$ cat src/rtl/muldiv_pkg.sv
// Shared encodings for the sequential multiply/divide unit and the control unit that drives it.
package muldiv_pkg;

  localparam logic [1:0] OP_MULT  = 2'b00;
  localparam logic [1:0] OP_MULTU = 2'b01;
  localparam logic [1:0] OP_DIV   = 2'b10;
  localparam logic [1:0] OP_DIVU  = 2'b11;

  typedef enum logic [1:0] {
    S_IDLE = 2'd0,
    S_RUN  = 2'd1,
    S_FIX  = 2'd2,
    S_DONE = 2'd3
  } state_t;

endpackage

$ cat src/rtl/muldiv_seq_if.sv
// Start/busy/done request bus between the control unit (master) and the muldiv engine (slave).
interface muldiv_seq_if #(parameter int unsigned WIDTH = 32);
  logic             start;
  logic [1:0]       op;
  logic [WIDTH-1:0] a_in;
  logic [WIDTH-1:0] b_in;
  logic             busy;
  logic             done;
  logic             dzero;
  logic [WIDTH-1:0] hi_out;
  logic [WIDTH-1:0] lo_out;

  modport master (
    output start, op, a_in, b_in,
    input  busy, done, dzero, hi_out, lo_out
  );

  modport slave (
    input  start, op, a_in, b_in,
    output busy, done, dzero, hi_out, lo_out
  );
endinterface

$ cat src/rtl/muldiv_negate.sv
// Conditional two's-complement negation, used for operand magnitudes and result sign fix-up.
module muldiv_negate #(
  parameter int unsigned WIDTH = 32
) (
  input  logic [WIDTH-1:0] in,
  input  logic             neg,
  output logic [WIDTH-1:0] out
);

  assign out = neg ? (~in + WIDTH'(1)) : in;

endmodule

$ cat src/rtl/muldiv_seq.sv
// Sequential radix-2 multiply/divide engine producing HI/LO; one iteration per cycle,
// operands reduced to magnitudes up front and the result sign restored in FIX.
module muldiv_seq #(
  parameter int unsigned WIDTH = 32
) (
  input  logic          clk,
  input  logic          reset,
  muldiv_seq_if.slave   bus
);
  import muldiv_pkg::*;

  localparam int unsigned CNT_W = $clog2(WIDTH + 1);

  state_t             r_state;
  logic [CNT_W-1:0]   r_cnt;
  logic               r_div;
  logic               r_neg_q;
  logic               r_neg_r;
  logic [WIDTH-1:0]   r_opnd;
  logic [2*WIDTH-1:0] r_acc;
  logic               r_busy;
  logic               r_done;
  logic               r_dzero;
  logic [WIDTH-1:0]   r_hi;
  logic [WIDTH-1:0]   r_lo;

  logic               w_isdiv;
  logic               w_signed;
  logic               w_sa;
  logic               w_sb;
  logic [WIDTH-1:0]   w_ma;
  logic [WIDTH-1:0]   w_mb;
  logic [WIDTH:0]     w_sum;
  logic [WIDTH:0]     w_rsh;
  logic [WIDTH:0]     w_diff;
  logic               w_qbit;
  logic [2*WIDTH-1:0] w_mul_next;
  logic [2*WIDTH-1:0] w_div_next;
  logic [2*WIDTH-1:0] w_prod;
  logic [WIDTH-1:0]   w_quo;
  logic [WIDTH-1:0]   w_rem;
  logic [2*WIDTH-1:0] w_fix;

  assign w_isdiv  = (bus.op == OP_DIV) || (bus.op == OP_DIVU);
  assign w_signed = (bus.op == OP_MULT) || (bus.op == OP_DIV);
  assign w_sa     = w_signed & bus.a_in[WIDTH-1];
  assign w_sb     = w_signed & bus.b_in[WIDTH-1];

  // |MIN| comes out as 2^(WIDTH-1), which is exact when read as unsigned
  muldiv_negate #(.WIDTH(WIDTH)) u_mag_a (.in(bus.a_in), .neg(w_sa), .out(w_ma));
  muldiv_negate #(.WIDTH(WIDTH)) u_mag_b (.in(bus.b_in), .neg(w_sb), .out(w_mb));

  // Multiply: r_acc = {partial hi, remaining multiplier bits}; r_opnd = multiplicand
  assign w_sum      = {1'b0, r_acc[2*WIDTH-1:WIDTH]} + (r_acc[0] ? {1'b0, r_opnd} : '0);
  assign w_mul_next = {w_sum, r_acc[WIDTH-1:1]};

  // Divide: r_acc = {partial remainder, dividend/quotient bits}; r_opnd = divisor
  assign w_rsh      = {r_acc[2*WIDTH-1:WIDTH], r_acc[WIDTH-1]};
  assign w_diff     = w_rsh - {1'b0, r_opnd};
  assign w_qbit     = ~w_diff[WIDTH];
  assign w_div_next = {(w_qbit ? w_diff[WIDTH-1:0] : w_rsh[WIDTH-1:0]),
                       r_acc[WIDTH-2:0], w_qbit};

  muldiv_negate #(.WIDTH(2*WIDTH)) u_fix_p (.in(r_acc), .neg(r_neg_q), .out(w_prod));
  muldiv_negate #(.WIDTH(WIDTH)) u_fix_q (.in(r_acc[WIDTH-1:0]), .neg(r_neg_q), .out(w_quo));
  muldiv_negate #(.WIDTH(WIDTH)) u_fix_r (.in(r_acc[2*WIDTH-1:WIDTH]), .neg(r_neg_r), .out(w_rem));

  assign w_fix = r_div ? {w_rem, w_quo} : w_prod;

  always_ff @(posedge clk) begin
    if (reset) begin
      r_state <= S_IDLE;
      r_cnt   <= '0;
      r_div   <= 1'b0;
      r_neg_q <= 1'b0;
      r_neg_r <= 1'b0;
      r_opnd  <= '0;
      r_acc   <= '0;
      r_busy  <= 1'b0;
      r_done  <= 1'b0;
      r_dzero <= 1'b0;
      r_hi    <= '0;
      r_lo    <= '0;
    end else begin
      case (r_state)
        S_IDLE: begin
          if (bus.start) begin
            r_div   <= w_isdiv;
            r_neg_q <= w_sa ^ w_sb;
            r_neg_r <= w_sa;
            r_opnd  <= w_isdiv ? w_mb : w_ma;
            r_acc   <= {{WIDTH{1'b0}}, (w_isdiv ? w_ma : w_mb)};
            r_cnt   <= '0;
            if (w_isdiv && (bus.b_in == '0)) begin
              r_state <= S_DONE;
              r_done  <= 1'b1;
              r_dzero <= 1'b1;
            end else begin
              r_state <= S_RUN;
              r_busy  <= 1'b1;
            end
          end
        end
        S_RUN: begin
          r_acc <= r_div ? w_div_next : w_mul_next;
          r_cnt <= r_cnt + CNT_W'(1);
          if (r_cnt == CNT_W'(WIDTH - 1)) r_state <= S_FIX;
        end
        S_FIX: begin
          {r_hi, r_lo} <= w_fix;
          r_busy       <= 1'b0;
          r_done       <= 1'b1;
          r_state      <= S_DONE;
        end
        S_DONE: begin
          r_done  <= 1'b0;
          r_dzero <= 1'b0;
          r_state <= S_IDLE;
        end
        default: r_state <= S_IDLE;
      endcase
    end
  end

  assign bus.busy   = r_busy;
  assign bus.done   = r_done;
  assign bus.dzero  = r_dzero;
  assign bus.hi_out = r_hi;
  assign bus.lo_out = r_lo;

endmodule

$ cat src/flat_wrapper.sv
// flat-port wrapper written by rule: the top's interface ports become plain ports
module muldiv_seq_flat import muldiv_pkg::*;
#(
  parameter int unsigned WIDTH = 32
)
  (clk, reset, bus_start, bus_op, bus_a_in, bus_b_in, bus_busy, bus_done, bus_dzero, bus_hi_out, bus_lo_out);
  muldiv_seq_if #(.WIDTH(WIDTH)) bus_i ();
  input  logic clk;
  input  logic reset;
  input wire logic [$bits(bus_i.start)-1:0] bus_start;
  input wire logic [$bits(bus_i.op)-1:0] bus_op;
  input wire logic [$bits(bus_i.a_in)-1:0] bus_a_in;
  input wire logic [$bits(bus_i.b_in)-1:0] bus_b_in;
  output wire logic [$bits(bus_i.busy)-1:0] bus_busy;
  output wire logic [$bits(bus_i.done)-1:0] bus_done;
  output wire logic [$bits(bus_i.dzero)-1:0] bus_dzero;
  output wire logic [$bits(bus_i.hi_out)-1:0] bus_hi_out;
  output wire logic [$bits(bus_i.lo_out)-1:0] bus_lo_out;
  assign bus_i.start = bus_start;
  assign bus_i.op = bus_op;
  assign bus_i.a_in = bus_a_in;
  assign bus_i.b_in = bus_b_in;
  assign bus_busy = bus_i.busy;
  assign bus_done = bus_i.done;
  assign bus_dzero = bus_i.dzero;
  assign bus_hi_out = bus_i.hi_out;
  assign bus_lo_out = bus_i.lo_out;
  muldiv_seq #(.WIDTH(WIDTH)) u_core (.clk(clk), .reset(reset), .bus(bus_i));
endmodule
$ cat config.mk
export PLATFORM = ihp-sg13g2
export DESIGN_NAME = muldiv_seq_flat
export DESIGN_NICKNAME = d
export VERILOG_FILES = /design/src/rtl/muldiv_pkg.sv /design/src/rtl/muldiv_seq_if.sv /design/src/rtl/muldiv_negate.sv /design/src/rtl/muldiv_seq.sv /design/src/flat_wrapper.sv
export SDC_FILE = /design/constraint.sdc
export NUM_CORES = 1
export LEC_CHECK = 0
export ABC_AREA = 1
export CORE_MARGIN = 18
export CORE_UTILIZATION = 63
export CTS_BUF_LIST = sg13g2_buf_16
export DETAILED_ROUTE_END_ITERATION = 8
export DONT_BUFFER_PORTS = 1
export GPL_ROUTABILITY_DRIVEN = 0
export PLACE_DENSITY = 0.91
export SLEW_MARGIN = 20
export SYNTH_ARGS = -nofsm -noshare
export SYNTH_HDL_FRONTEND = slang
export SYNTH_HIERARCHICAL = 1
export SYNTH_SLANG_ARGS = --single-unit
$ cat constraint.sdc
create_clock -name clk -period 3.55 [get_ports clk]
set_input_delay 0.71 -clock clk [delete_from_list [all_inputs] [get_ports clk]]
set_output_delay 0.71 -clock clk [all_outputs]
set_load 0.01 [all_outputs]
* Yosys cells after proc, flatten, opt, wreduce, memory -nomap -nowiden *
Cells that the tools add are included.

word-level totals
  flip-flop bits (word level) = 174
  input port bits = 69
  output and inout port bits = 67
  word-level logic and storage cells = 81

cells by class
  $add $sub $neg = 8
  equality and inequality tests = 10
  muxes and demuxes = 26
  bitwise operators = 9
  reduce and logical (&&, ||, !) cells = 16

operator list
  kind                                                                      count
  32-bit two-way mux                                                        8
  64-bit two-way mux                                                        4
  32-bit by 1-bit adder with 32-bit output (second input constant)          4
  32-bit NOT                                                                4
  64-bit one-hot mux with 2 select lines                                    1
  64-bit by 1-bit adder with 64-bit output (second input constant)          1
  64-bit NOT                                                                1
  32-bit by 33-bit adder with 33-bit output                                 1
  33-bit by 32-bit subtractor with 33-bit output                            1
  32-bit zero test                                                          1
  6-bit one-hot mux with 2 select lines                                     1
  3-bit AND reduction                                                       3
  2-bit equality test (second input constant)                               4
  2-bit one-hot mux with 4 select lines                                     1
  6-bit by 1-bit adder with 6-bit output (second input constant)            1
  6-bit by 5-bit equality test with 1-bit output (second input constant)    1
  2-bit two-way mux                                                         3
  6-bit two-way mux                                                         1
  2-bit AND reduction                                                       3
  2-bit nonzero test                                                        3
  2-bit zero test                                                           2
  1-bit two-way mux                                                         4
  2-bit by 1-bit inequality test with 1-bit output (second input constant)  2
  2-bit inequality test (second input constant)                             2
  other kinds (9)                                                           12

* Logic depth before layout (Yosys ltp) *
Gate-level depths: netlist of run 1.

  word-level depth = 7
  gate-level depth with buffers = 43
  mapped depth without buffers = 41

* Hierarchy *
Netlist of run 1, hierarchy kept.

by module, submodules not included
  module                              instances  cells each  area an instance (µm²)  seq. area each (µm²)
  muldiv_seq                          1          1848        23852.5                 8524.1
  muldiv_negate (u_core.u_fix_q ...)  4          126         1173.9                  0.0
  muldiv_negate (u_core.u_fix_p)      1          259         2525.6                  0.0

* Least setup slack after synthesis of run 1 *
No wires, ideal clock.

  path kind = reg-to-reg
  from = reg u_core.r_acc[32]
  to = reg u_core.r_acc[55]
  setup time = 121 ps
  arrival time = 2800 ps
  slack = 630 ps
  stages on the path, launching flop included = 43
  path buffers = 2
  period minus slack after synthesis = 2920 ps
  path through = dfrbpq_1 buf_16 inv_8 nor2_2 inv_1 o21ai_1 nand2_2 nand2_2 nand3_1 nand2_2 nand3_1 nand2_1 nand3_1 nand2_2 nand3_1 nand2_2 nand2_1 nand2_2 (+7 left out) nand2_2 nand3_1 nand2_2 nand2_1 nand2_2 nand2_2 nand2_2 nand2_2 nand3_1 nand3_1 nand3_1 nand2_2 nor2_2 buf_8 nand2_2 nand2_2 nand2_1 a21oi_2

on the way
  word-level cells in the longest chain between the ends = 4
  elaborated cells between the ends (all ways) = 5
  those cells by class = 2 x add/sub; 3 x mux

RTL lines
  what                                            RTL line           text
  start: declaration                              muldiv_seq.sv:20   logic [2*WIDTH-1:0] r_acc;
  start signal: assignment                        muldiv_seq.sv:92   r_acc <= {{WIDTH{1'b0}}, (w_isdiv ? w_ma : w_mb)};
  start signal: assignment                        muldiv_seq.sv:105  r_acc <= r_div ? w_div_next : w_mul_next;
  33-bit by 32-bit subtractor with 33-bit output  muldiv_seq.sv:59   assign w_diff = w_rsh - {1'b0, r_opnd};
  32-bit two-way mux                              muldiv_seq.sv:61   assign w_div_next = {(w_qbit ? w_diff[WIDTH-1:0] : w_rsh[WIDTH-1:0]),
  64-bit two-way mux *                            muldiv_seq.sv:105
  64-bit one-hot mux with 2 select lines *        muldiv_seq.sv:85   case (r_state)

Mark *: on every way between the ends. The rest lies on a longest branch, timed or not.
A chain may end at the register's enable or synchronous reset.

* Worst setup path after layout of run 1 *
  from = reg u_core.r_acc[32]
  to = reg u_core.r_acc[49]

The elaborated chain is that of the path after synthesis.

==> metrics.yaml, run 1 <==
status:
  result_of_the_run: "finished with violations"
  violated_checks: "max-fanout violations"
floorplanning:
  die_area_um2: 66600
  tap_cells: 0
  io-pin-count: 136
  floorplan.die.height_um: 258
  floorplan.core_area_um2: 48600
  start_util_pct: 63.9
  fp-row-count: 58
  dieWidth_um: 258
grt:
  global_route.overflow_total: 0
  grt_antenna_before_repair: 0
  grt_util_all_layers_pct: 14.2
  number_of_global_route_vias_before_repair: 17400
  maximum_number_of_pins_on_one_net_before_global_route_repair: 84
  grt_first_pass_wirelength_mm: 114
synthesis:
  syn_inst: 2611
  dominantRegCellSynth: "sg13g2_dfrbpq_1"
  synth-seq-cells: 174
  synth_cell_types: 38
  seq_area_frac_synth_pct: 27.4
  synthesis_warnings: 9
  synthesis.area_per_instance_um2: 11.9
  post_synth_instance_area_um2: 31100
placed_design:
  dp_hpwl_mm: 56.1
  dp.cells: 2823
  port_buffers: 0
  detailed_place.area_um2: 31600
  post-place-ws_ps: 156
drt:
  drc: 0
  wl_per_cell_um: 25.7
  drt_pre_antenna_iters: 5
  metal4WireLength_mm: 9.71
  antenna_left: 0
  routed_via_density: 6.58
  topRoutingLayerUsed: "Metal5"
  wl_metal2_mm: 34.0
  num_vias: 19400
  routed_wirelength_mm: 75.6
  metal3WireLength_mm: 31.8
  drt_iter0_drc: 2062
critical_path:
  crit_arrival_ps: 3660
  critical_path.slowest_cell: "sg13g2_dfrbpq_2"
  timing_worst_setup_path_type: "flip-flop to flip-flop"
  worst-endpoint-required_ps: 3710
  ff2ff_path_depth: 39
  crit_fanout: 8
  cpMostUsedCell: "sg13g2_nand2_2"
  setup.worst_path.start_class: "flip-flop"
  critPathMaxStageDelay_ps: 220
  critical_path_capture_point_type: "flip-flop"
power_and_ir_drop:
  p_leak_nw: 1120
  pwr_density_cell_nw_per_um2: 220
  peakVddDrop_mv: 7.02
final_layout:
  stdcell_count: 2948
  finalCoreUtilization_pct: 70.8
  areaGrowthSynthToFinish_pct: 10.8
  leading_cell_types_in_the_layout_fill_and_taps_excluded: "sg13g2_nand2_1, sg13g2_a21oi_1, sg13g2_o21ai_1"
  post-route-cell-area_um2: 34400
  num_antenna_cells: 0
  finish.net_count: 3005
  share_of_post_route_cells_with_drive_strength_above_1_pct: 8.99
  layout.cells.most_common: "sg13g2_nand2_1"
timing:
  timing.hold.ws_ps: 310
  maxSlewViolCount: 0
  max_slew_margin_pct: 81.7
  fin_ws_ps: 55.2
  timing.final.crit_period_ps: 3490
  pins_over_their_fanout_limit: 1
  tightestPinTransition_ps: 460
  setup_repair_after_global_routing_missed_its_margin: "yes"
  clock_skew_ps: 9.20
  report.final.setup_viol: 0
  final_min_period_over_clock_period_pct: 98.4
  finalHoldViolations: 0
  fmaxAchievable_ghz: 0.286
clock_tree:
  clk-insertion-delay-late_ps: 300
  cts_sinks: 174
  ctsRootBufferMaster: "sg13g2_buf_16"
  total_cts_buffers: 49
  path_clk_slew_ps: 20
  h-tree-depth: 5
  clk_path_buf_depth: 3
  tritoncts_clock_tree: "done"
hold_path:
  whs_path_depth: 2
  min_path_type: "flip-flop to flip-flop"
job:
  maxCapViolCount: 0
-- metal layers --
layer | vias to the layer above | GRT usage, %
Metal2 | 8728 | 35.2
Metal4 | 32 | 1.38
Metal3 | 1470 | 21.8
Metal5 | - | 0.00523
Metal1 | 9164 | -
-- power by group --
group	switching [mW]	internal, mW
sequential	0.169	2.90
clock	0.823	2.01
combinational	1.08	0.584
-- state kept, by name, summed over array words and instances, names as in the netlist --
register           flops
u_core/r_acc          64
u_core/bus.hi_out     32
u_core/bus.lo_out     32
u_core/r_opnd         32
u_core/r_cnt           6
u_core/r_state         2
u_core/bus.busy        1
u_core/bus.done        1
u_core/bus.dzero       1
u_core/r_div           1
u_core/r_neg_q         1
u_core/r_neg_r         1
-- cell type report --
class	count	area [um2]
clock buffers	49	2220
clock inverters	14	76.2
tie cells	174	1260
fillers	2244	14200
inverters	287	1660
flip-flops and latches	174	8530
repair buffers	261	1970
multi-input cells	1989	18700
-- cell usage after synthesis (17+ instances only) --
cell             number  area, um2
sg13g2_nand2_1      425       3080
sg13g2_a21oi_1      348       3160
sg13g2_o21ai_1      333       3020
sg13g2_inv_1        260       1420
sg13g2_xnor2_1      176       2550
sg13g2_dfrbpq_1     174       8520
sg13g2_nor2_1       171       1240
sg13g2_nand3_1      124       1120
sg13g2_nand2_2      109       1190
sg13g2_buf_1        108        784
sg13g2_nand2b_1      54        490
sg13g2_nor3_1        49        445
sg13g2_nor2b_1       44        399
sg13g2_a22oi_1       37        401
sg13g2_buf_8         36        849
sg13g2_inv_2         22        160
sg13g2_nand4_1       22        240
sg13g2_xor2_1        18        261
sg13g2_nor3_2        17        278
-- worst max-delay path: cells and delay by family (launching register included) --
kind                   cells  cell delay [ps]
AND/OR/NAND/NOR           36             2760
AO/OA/AOI/OAI              2              240
flip-flops                 1              220
buffers and inverters      1              120
-- cells by family (layout without fill, tap and decap cells) --
group           after synthesis  in the layout  share of synthesized area [%]
simple gates               1054           1054                           28.8
compound gates              740            740                           22.2
other cells                   1            174                         0.0234
mux                           1              1                         0.0584
flops                       174            174                           27.4
xor+xnor                    194            194                           9.06
buf+inv                     447            611                           12.5
-- repair_timing --
action | in CTS | in global routing
hold buffers | 0 | 0
gates resized for setup | 0 | 35
setup buffers | 0 | 63
setup endpoints to repair | 0 | 33
hold endpoints to repair | 0 | 0
-- through the flow --
step                power [mW]  TNS [ps]
floorplan                 4.25         0
global placement          4.46         0
detailed placement        4.52         0
CTS                       7.37         0
global route              7.82     -3150
finish                    7.57         0
-- path summary, 6_finish.rpt --
check                   startpoint          endpoint  slack, ps
hold / removal     u_core/r_cnt[5]   u_core/r_cnt[5]        310
hold reg to reg    u_core/r_cnt[5]   u_core/r_cnt[5]        310
setup / recovery  u_core/r_acc[32]  u_core/r_acc[49]         60
setup reg to reg  u_core/r_acc[32]  u_core/r_acc[49]         60
Power figures use the tool's default switching activity.
==> run 2: changes to the inputs <==
Settings changed: PLACE_DENSITY 0.91 to 0.83.
==> run 2 against run 1 <==
The flow still finishes with violations (max-fanout violations); non-clock buffer count fell by 45; fmax rose by 4.2%; combinational power fell by 7%; clock skew rose by 0.91 ps; core utilization fell by 0.82 points; die area did not move; clock power barely moved; largest cell class unchanged; clock-buffer cell count did not move; critical path depth rose by 2; setup slack improved by 140 ps.
==> metrics.yaml, run 2 (same netlist as run 1, synthesis figures left out) <==
status:
  result_of_the_run: "finished with violations"
  violated_checks: "max-fanout violations"
job:
  maxCapViolCount: 0  # unchanged
power_and_ir_drop:
  seq_power_share_pct: 41.4  # +0.8 points
  pwr_density_cell_nw_per_um2: 219  # -0.51%
  switching_share_pct: 27.0  # -0.40 points
  power_frac_clock_pct: 38.0  # +0.5 points
  total_power_mw: 7.44  # -1.7%
  peakVddDrop_mv: 7.08  # +0.83%
  power.net_switching_mw: 2.01  # -3.1%
  p_leak_nw: 1110  # -1.2%
  power_report.internal_total_mw: 5.44  # -1.1%
  p_comb_share_pct: 20.6  # -1.4 points
final_layout:
  post-route-cell-area_um2: 34000  # -1.2%
  filler_cell_count: 2413  # +7.5%
  num_antenna_cells: 0  # unchanged
  share_of_post_route_cells_with_drive_strength_above_1_pct: 8.72  # -0.27 points
  largest_reg_flops: 64  # unchanged
  finalCoreUtilization_pct: 70.0  # -0.82 points
  finish.net_count: 2960  # -1.5%
  largest-register: "u_core/r_acc"
  layout.cells.most_common: "sg13g2_nand2_1"
  leading_cell_types_in_the_layout_fill_and_taps_excluded: "sg13g2_nand2_1, sg13g2_a21oi_1, sg13g2_o21ai_1"
  areaGrowthSynthToFinish_pct: 9.56
floorplanning:
  fp-row-count: 58  # unchanged
  io-pin-count: 136  # unchanged
  floorplan.die.height_um: 258  # unchanged
  start_util_pct: 63.9  # unchanged
  floorplan.core_area_um2: 48600  # unchanged
  dieWidth_um: 258  # unchanged
  die_area_um2: 66600  # unchanged
  tap_cells: 0  # unchanged
critical_path:
  critPathMaxStageDelay_ps: 230  # about the same
  worst-endpoint-required_ps: 3710  # about the same
  crit_fanout: 7  # -1
  setup.worst_path.start_class: "flip-flop"
  critical_path_capture_point_type: "flip-flop"
  launching_point_of_the_worst_reg2reg_path: "u_core/r_acc[32]"
  critical_path.slowest_cell: "sg13g2_dfrbpq_2"
  critical_path.top_delay_family: "simple AND/OR/NAND/NOR gates"
  crit_arrival_ps: 3520  # -140 ps
  worstSetupStartpoint: "u_core/r_acc[32]"
  cpMostUsedCell: "sg13g2_nand2_2"
  timing_worst_setup_path_type: "flip-flop to flip-flop"
  worst-path-buf-inv: 3  # +2
drt:
  routed_wirelength_mm: 74.7  # -1.2%
  drt_pre_antenna_iters: 5  # unchanged
  drc: 0  # unchanged
  routed_via_density: 6.55  # -0.37%
  antenna_left: 0  # unchanged
  num_vias: 19000  # -1.9%
  drt_iter0_drc: 1749  # -15%
  wl_per_cell_um: 25.7  # +0.38%
timing:
  finalHoldViolations: 0  # unchanged
  report.final.setup_viol: 0  # unchanged
  timing.hold.ws_ps: 306  # -3.71 ps
  pins_over_their_fanout_limit: 1  # unchanged
  clock_skew_ps: 10.1  # +0.911 ps
  maxSlewViolCount: 0  # unchanged
  max_slew_margin_pct: 77.6  # -4.0 points
  final_min_period_over_clock_period_pct: 94.5  # -4.0 points
  tightestPinTransition_ps: 561  # +101 ps
  fmaxAchievable_ghz: 0.298  # +4.2%
  timing.final.crit_period_ps: 3350  # -140 ps
clock_tree:
  clk-insertion-delay-late_ps: 300  # about the same
  clk_path_buf_depth: 3  # unchanged
  total_cts_buffers: 49  # unchanged
  cts_sinks: 174  # unchanged
  ctsRootBufferMaster: "sg13g2_buf_16"
  h-tree-depth: 5  # unchanged
  path_clk_slew_ps: 20  # about the same
  cts-hold-fix-buffers: 0  # unchanged
  tritoncts_clock_tree: "done"
placed_design:
  port_buffers: 0  # unchanged
  detailed_place.area_um2: 31600  # about the same
  dp_hpwl_mm: 59.4  # +6.0%
hold_path:
  min_path_type: "flip-flop to flip-flop"
  worst_hold_startpoint: "u_core/r_cnt[5]"
grt:
  grt_antenna_before_repair: 0  # unchanged
  grt_util_all_layers_pct: 14.6  # +0.32 points
  grt_first_pass_wirelength_mm: 115  # +1.3%
  global_route.overflow_total: 0  # unchanged
  maximum_number_of_pins_on_one_net_before_global_route_repair: 84  # unchanged
  number_of_global_route_vias_before_repair: 17400  # +0.086%
[run 2: changes by cell type in the layout (fill, tap and decap cells not counted), sizes merged]
cell  before  now
buf      310  265
[run 2: path summary, 6_finish.rpt]
path                       to  slack [ps]  cells after the start
max          u_core/r_acc[42]         200                     41
min           u_core/r_cnt[5]         310                      2
max reg2reg  u_core/r_acc[42]         200                     41
min reg2reg   u_core/r_cnt[5]         310                      2
[run 2: through the flow]
stage / worst slack (ps) / setup TNS, ps / cells
2_1_floorplan: 630 / 0 / 2784
3_3_place_gp: 292 / 0 / 2822
3_5_place_dp: 125 / 0 / 2822
4_1_cts: 83.6 / 0 / 2885
5_1_grt: -56.8 / -341 / 2903
6_report: 196 / 0 / 2903
[run 2: layout make-up]
class / count / area, um2 / share of cell area (%)
tie cells: 174 / 1260 / 3.71
multi-input cells: 1989 / 18700 / 54.8
clock inverters: 14 / 76.2 / 0.224
flip-flops and latches: 174 / 8530 / 25.1
repair buffers: 216 / 1630 / 4.79
inverters: 287 / 1650 / 4.85
clock buffers: 49 / 2220 / 6.53
[run 2: worst reg2reg max path, delay by kind of cell (launching register included)]
kind,cells,stage delay [ps]
AO/OA/AOI/OAI,2,120
flip-flops,1,230
AND/OR/NAND/NOR,36,2640
buffers and inverters,3,230
[run 2: layer usage]
layer / vias to the layer above / GRT usage (%) / wire, um
Metal1: 9081 / - / -
Metal2: 8614 / 37.9 / 35900
Metal3: 1293 / 20.4 / 29200
Metal4: 39 / 1.98 / 9380
Metal5: - / 0.0262 / 288
[run 2: power groups by stage]
stage	Combinational (mW)	Clock, mW	Sequential (mW)
floorplan	1.22	0	3.04
global placement	1.40	0	3.10
detailed placement	1.44	0	3.10
CTS	1.47	2.83	3.08
global route	1.69	2.92	3.10
finish	1.54	2.83	3.08
[run 2: repair_timing]
action / in CTS / in global routing
endpoints found under the hold margin: 0 / 0
setup buffers: 0 / 18
resized for setup: 0 / 18
setup endpoints to repair: 0 / 36
==> run 3: changes to the inputs <==
Settings changed: CORE_ASPECT_RATIO from default to 0.7.
==> run 3 against run 2 <==
The flow still finishes with violations (max-fanout violations); clock-buffer cell count did not move; fmax fell by 0.95%; flip-flop and latch count did not move; critical path depth rose by 1; first-iteration DRC count fell by 16%; routed wire length rose by 2.8%; design area rose by 0.61%; global-route usage rose by 0.13 points.
==> metrics.yaml, run 3 (same netlist as run 1, synthesis figures left out) <==
critical_path:
  worst-path-buf-inv: 4  # +1
  critical_path.slowest_cell: "sg13g2_dfrbpq_2"
  crit_arrival_ps: 3560  # +40 ps
  crit_fanout: 7  # unchanged
  critical_path_capture_point_type: "flip-flop"
  timing_worst_setup_path_type: "flip-flop to flip-flop"
  critPathMaxStageDelay_ps: 230  # about the same
  cpMostUsedCell: "sg13g2_nand2_2"
  worst-endpoint-required_ps: 3720  # about the same
  setup.worst_path.start_class: "flip-flop"
  critical_path.top_delay_family: "simple AND/OR/NAND/NOR gates"
floorplanning:
  die_area_um2: 66900  # +0.38%
  tap_cells: 0  # unchanged
  floorplan.core_area_um2: 48100  # -1.1%
  io-pin-count: 136  # unchanged
  floorplan.die.height_um: 222  # -14%
  start_util_pct: 64.6  # +0.72 points
  fp-row-count: 48  # -17%
  dieWidth_um: 301  # +17%
final_layout:
  finish.net_count: 2980  # +0.68%
  largest-register: "u_core/r_acc"
  leading_cell_types_in_the_layout_fill_and_taps_excluded: "sg13g2_nand2_1, sg13g2_a21oi_1, sg13g2_o21ai_1"
  largest_reg_flops: 64  # unchanged
  num_antenna_cells: 0  # unchanged
  finalCoreUtilization_pct: 71.2  # +1.2 points
  share_of_post_route_cells_with_drive_strength_above_1_pct: 8.93  # +0.21 points
  layout.cells.most_common: "sg13g2_nand2_1"
  areaGrowthSynthToFinish_pct: 10.2
timing:
  report.final.setup_viol: 0  # unchanged
  clock_skew_ps: 7.62  # -2.49 ps
  fin_ws_ps: 163  # -32.1 ps
  timing.hold.ws_ps: 305  # -1.77 ps
  tightestPinTransition_ps: 375  # -186 ps
  final_min_period_over_clock_period_pct: 95.4  # +0.90 points
  fmaxAchievable_ghz: 0.295  # -0.95%
  timing.final.crit_period_ps: 3390  # +32.1 ps
  finalHoldViolations: 0  # unchanged
  max_slew_margin_pct: 85.1  # +7.4 points
  setup_repair_after_global_routing_missed_its_margin: "yes"
  maxSlewViolCount: 0  # unchanged
  final.setup.tns_ps: 0  # unchanged
  pins_over_their_fanout_limit: 1  # unchanged
drt:
  drc: 0  # unchanged
  routed_wirelength_mm: 76.9  # +2.8%
  drt_iter0_drc: 1466  # -16%
  routed_via_density: 6.46  # -1.5%
  antenna_left: 0  # unchanged
  wl_per_cell_um: 26.3  # +2.1%
  num_vias: 18900  # -0.80%
  drt_pre_antenna_iters: 5  # unchanged
power_and_ir_drop:
  peakVddDrop_mv: 17.0  # +140%
  power_report.internal_total_mw: 5.45  # +0.34%
  seq_power_share_pct: 41.3  # about the same
  power.net_switching_mw: 2.02  # +0.93%
  switching_share_pct: 27.1  # +0.12 points
  p_leak_nw: 1050  # -4.7%
  total_power_mw: 7.48  # +0.50%
  p_comb_share_pct: 21.2  # +0.6 points
  power_frac_clock_pct: 37.5  # -0.5 points
  pwr_density_cell_nw_per_um2: 218  # -0.11%
placed_design:
  dp_hpwl_mm: 60.8  # +2.3%
  port_buffers: 0  # unchanged
  post-place-ws_ps: 129  # +4.07 ps
clock_tree:
  cts_sinks: 174  # unchanged
  total_cts_buffers: 49  # unchanged
  path_clk_slew_ps: 20  # about the same
  clk-insertion-delay-late_ps: 300  # about the same
  ctsRootBufferMaster: "sg13g2_buf_16"
  clk_path_buf_depth: 3  # unchanged
  tritoncts_clock_tree: "done"
  h-tree-depth: 5  # unchanged
grt:
  grt_util_all_layers_pct: 14.7  # +0.13 points
  global_route.overflow_total: 0  # unchanged
  grt_antenna_before_repair: 0  # unchanged
  number_of_global_route_vias_before_repair: 17800  # +2.2%
  maximum_number_of_pins_on_one_net_before_global_route_repair: 84  # unchanged
  grt_first_pass_wirelength_mm: 117  # +1.7%
status:
  result_of_the_run: "finished with violations"
  violated_checks: "max-fanout violations"
hold_path:
  min_path_type: "flip-flop to flip-flop"
job:
  maxCapViolCount: 0  # unchanged
## run 3: stage by stage
stage | cells | cell area (um2)
6_report | 2923 | 34300
2_1_floorplan | 2784 | 32300
3_5_place_dp | 2825 | 31600
4_1_cts | 2888 | 33900
5_1_grt | 2923 | 34300
3_3_place_gp | 2825 | 31600
## run 3: tightest hold or removal path, cell delays in order, from the launching register on
cell and delay (ps):
sg13g2_dfrbpq_1 170, sg13g2_nor2_1 60, sg13g2_nor3_1 40
## run 3: worst paths after layout
check,depth (start not counted),slack [ps],from,end
worst max-delay path,42,160,u_core/r_acc[32],u_core/r_acc[33]
worst max register to register,42,160,u_core/r_acc[32],u_core/r_acc[33]
worst min-delay path,2,300,u_core/r_cnt[2],u_core/r_cnt[2]
worst min register to register,2,300,u_core/r_cnt[2],u_core/r_cnt[2]
## run 3: cell type report
type / count / area [um2]
inverters: 287 / 1650
clock buffers: 49 / 2220
repair buffers: 236 / 1830
clock inverters: 14 / 76.2
multi-input cells: 1989 / 18700
tie cells: 174 / 1260
fillers: 2405 / 13800
flip-flops and latches: 174 / 8530
## run 3: timing repair
action                                  4_1_cts  5_1_grt
endpoints found under the setup margin        0       32
resized for setup                             0       28
setup buffers                                 0       35
hold buffers                                  0        0
## run 3: per-layer routing
layer   routed length, um  vias up  part of all wire, %  track usage (%)
Metal5                686        -                 0.89            0.150
Metal3              37500     1075                   49             26.3
Metal4               5380       70                  7.0            0.524
Metal2              33300     8617                   43             32.4
Metal1                  -     9112                    -                -
## run 3: power groups by stage
| stage | clock network [mW] | logic [mW] | registers (mW) |
|---|---|---|---|
| after global routing | 2.90 | 1.73 | 3.11 |
| after CTS | 2.80 | 1.47 | 3.09 |
| after global placement | 0 | 1.40 | 3.10 |
| after floorplan | 0 | 1.22 | 3.04 |
| after detailed placement | 0 | 1.44 | 3.11 |
| final | 2.80 | 1.58 | 3.09 |
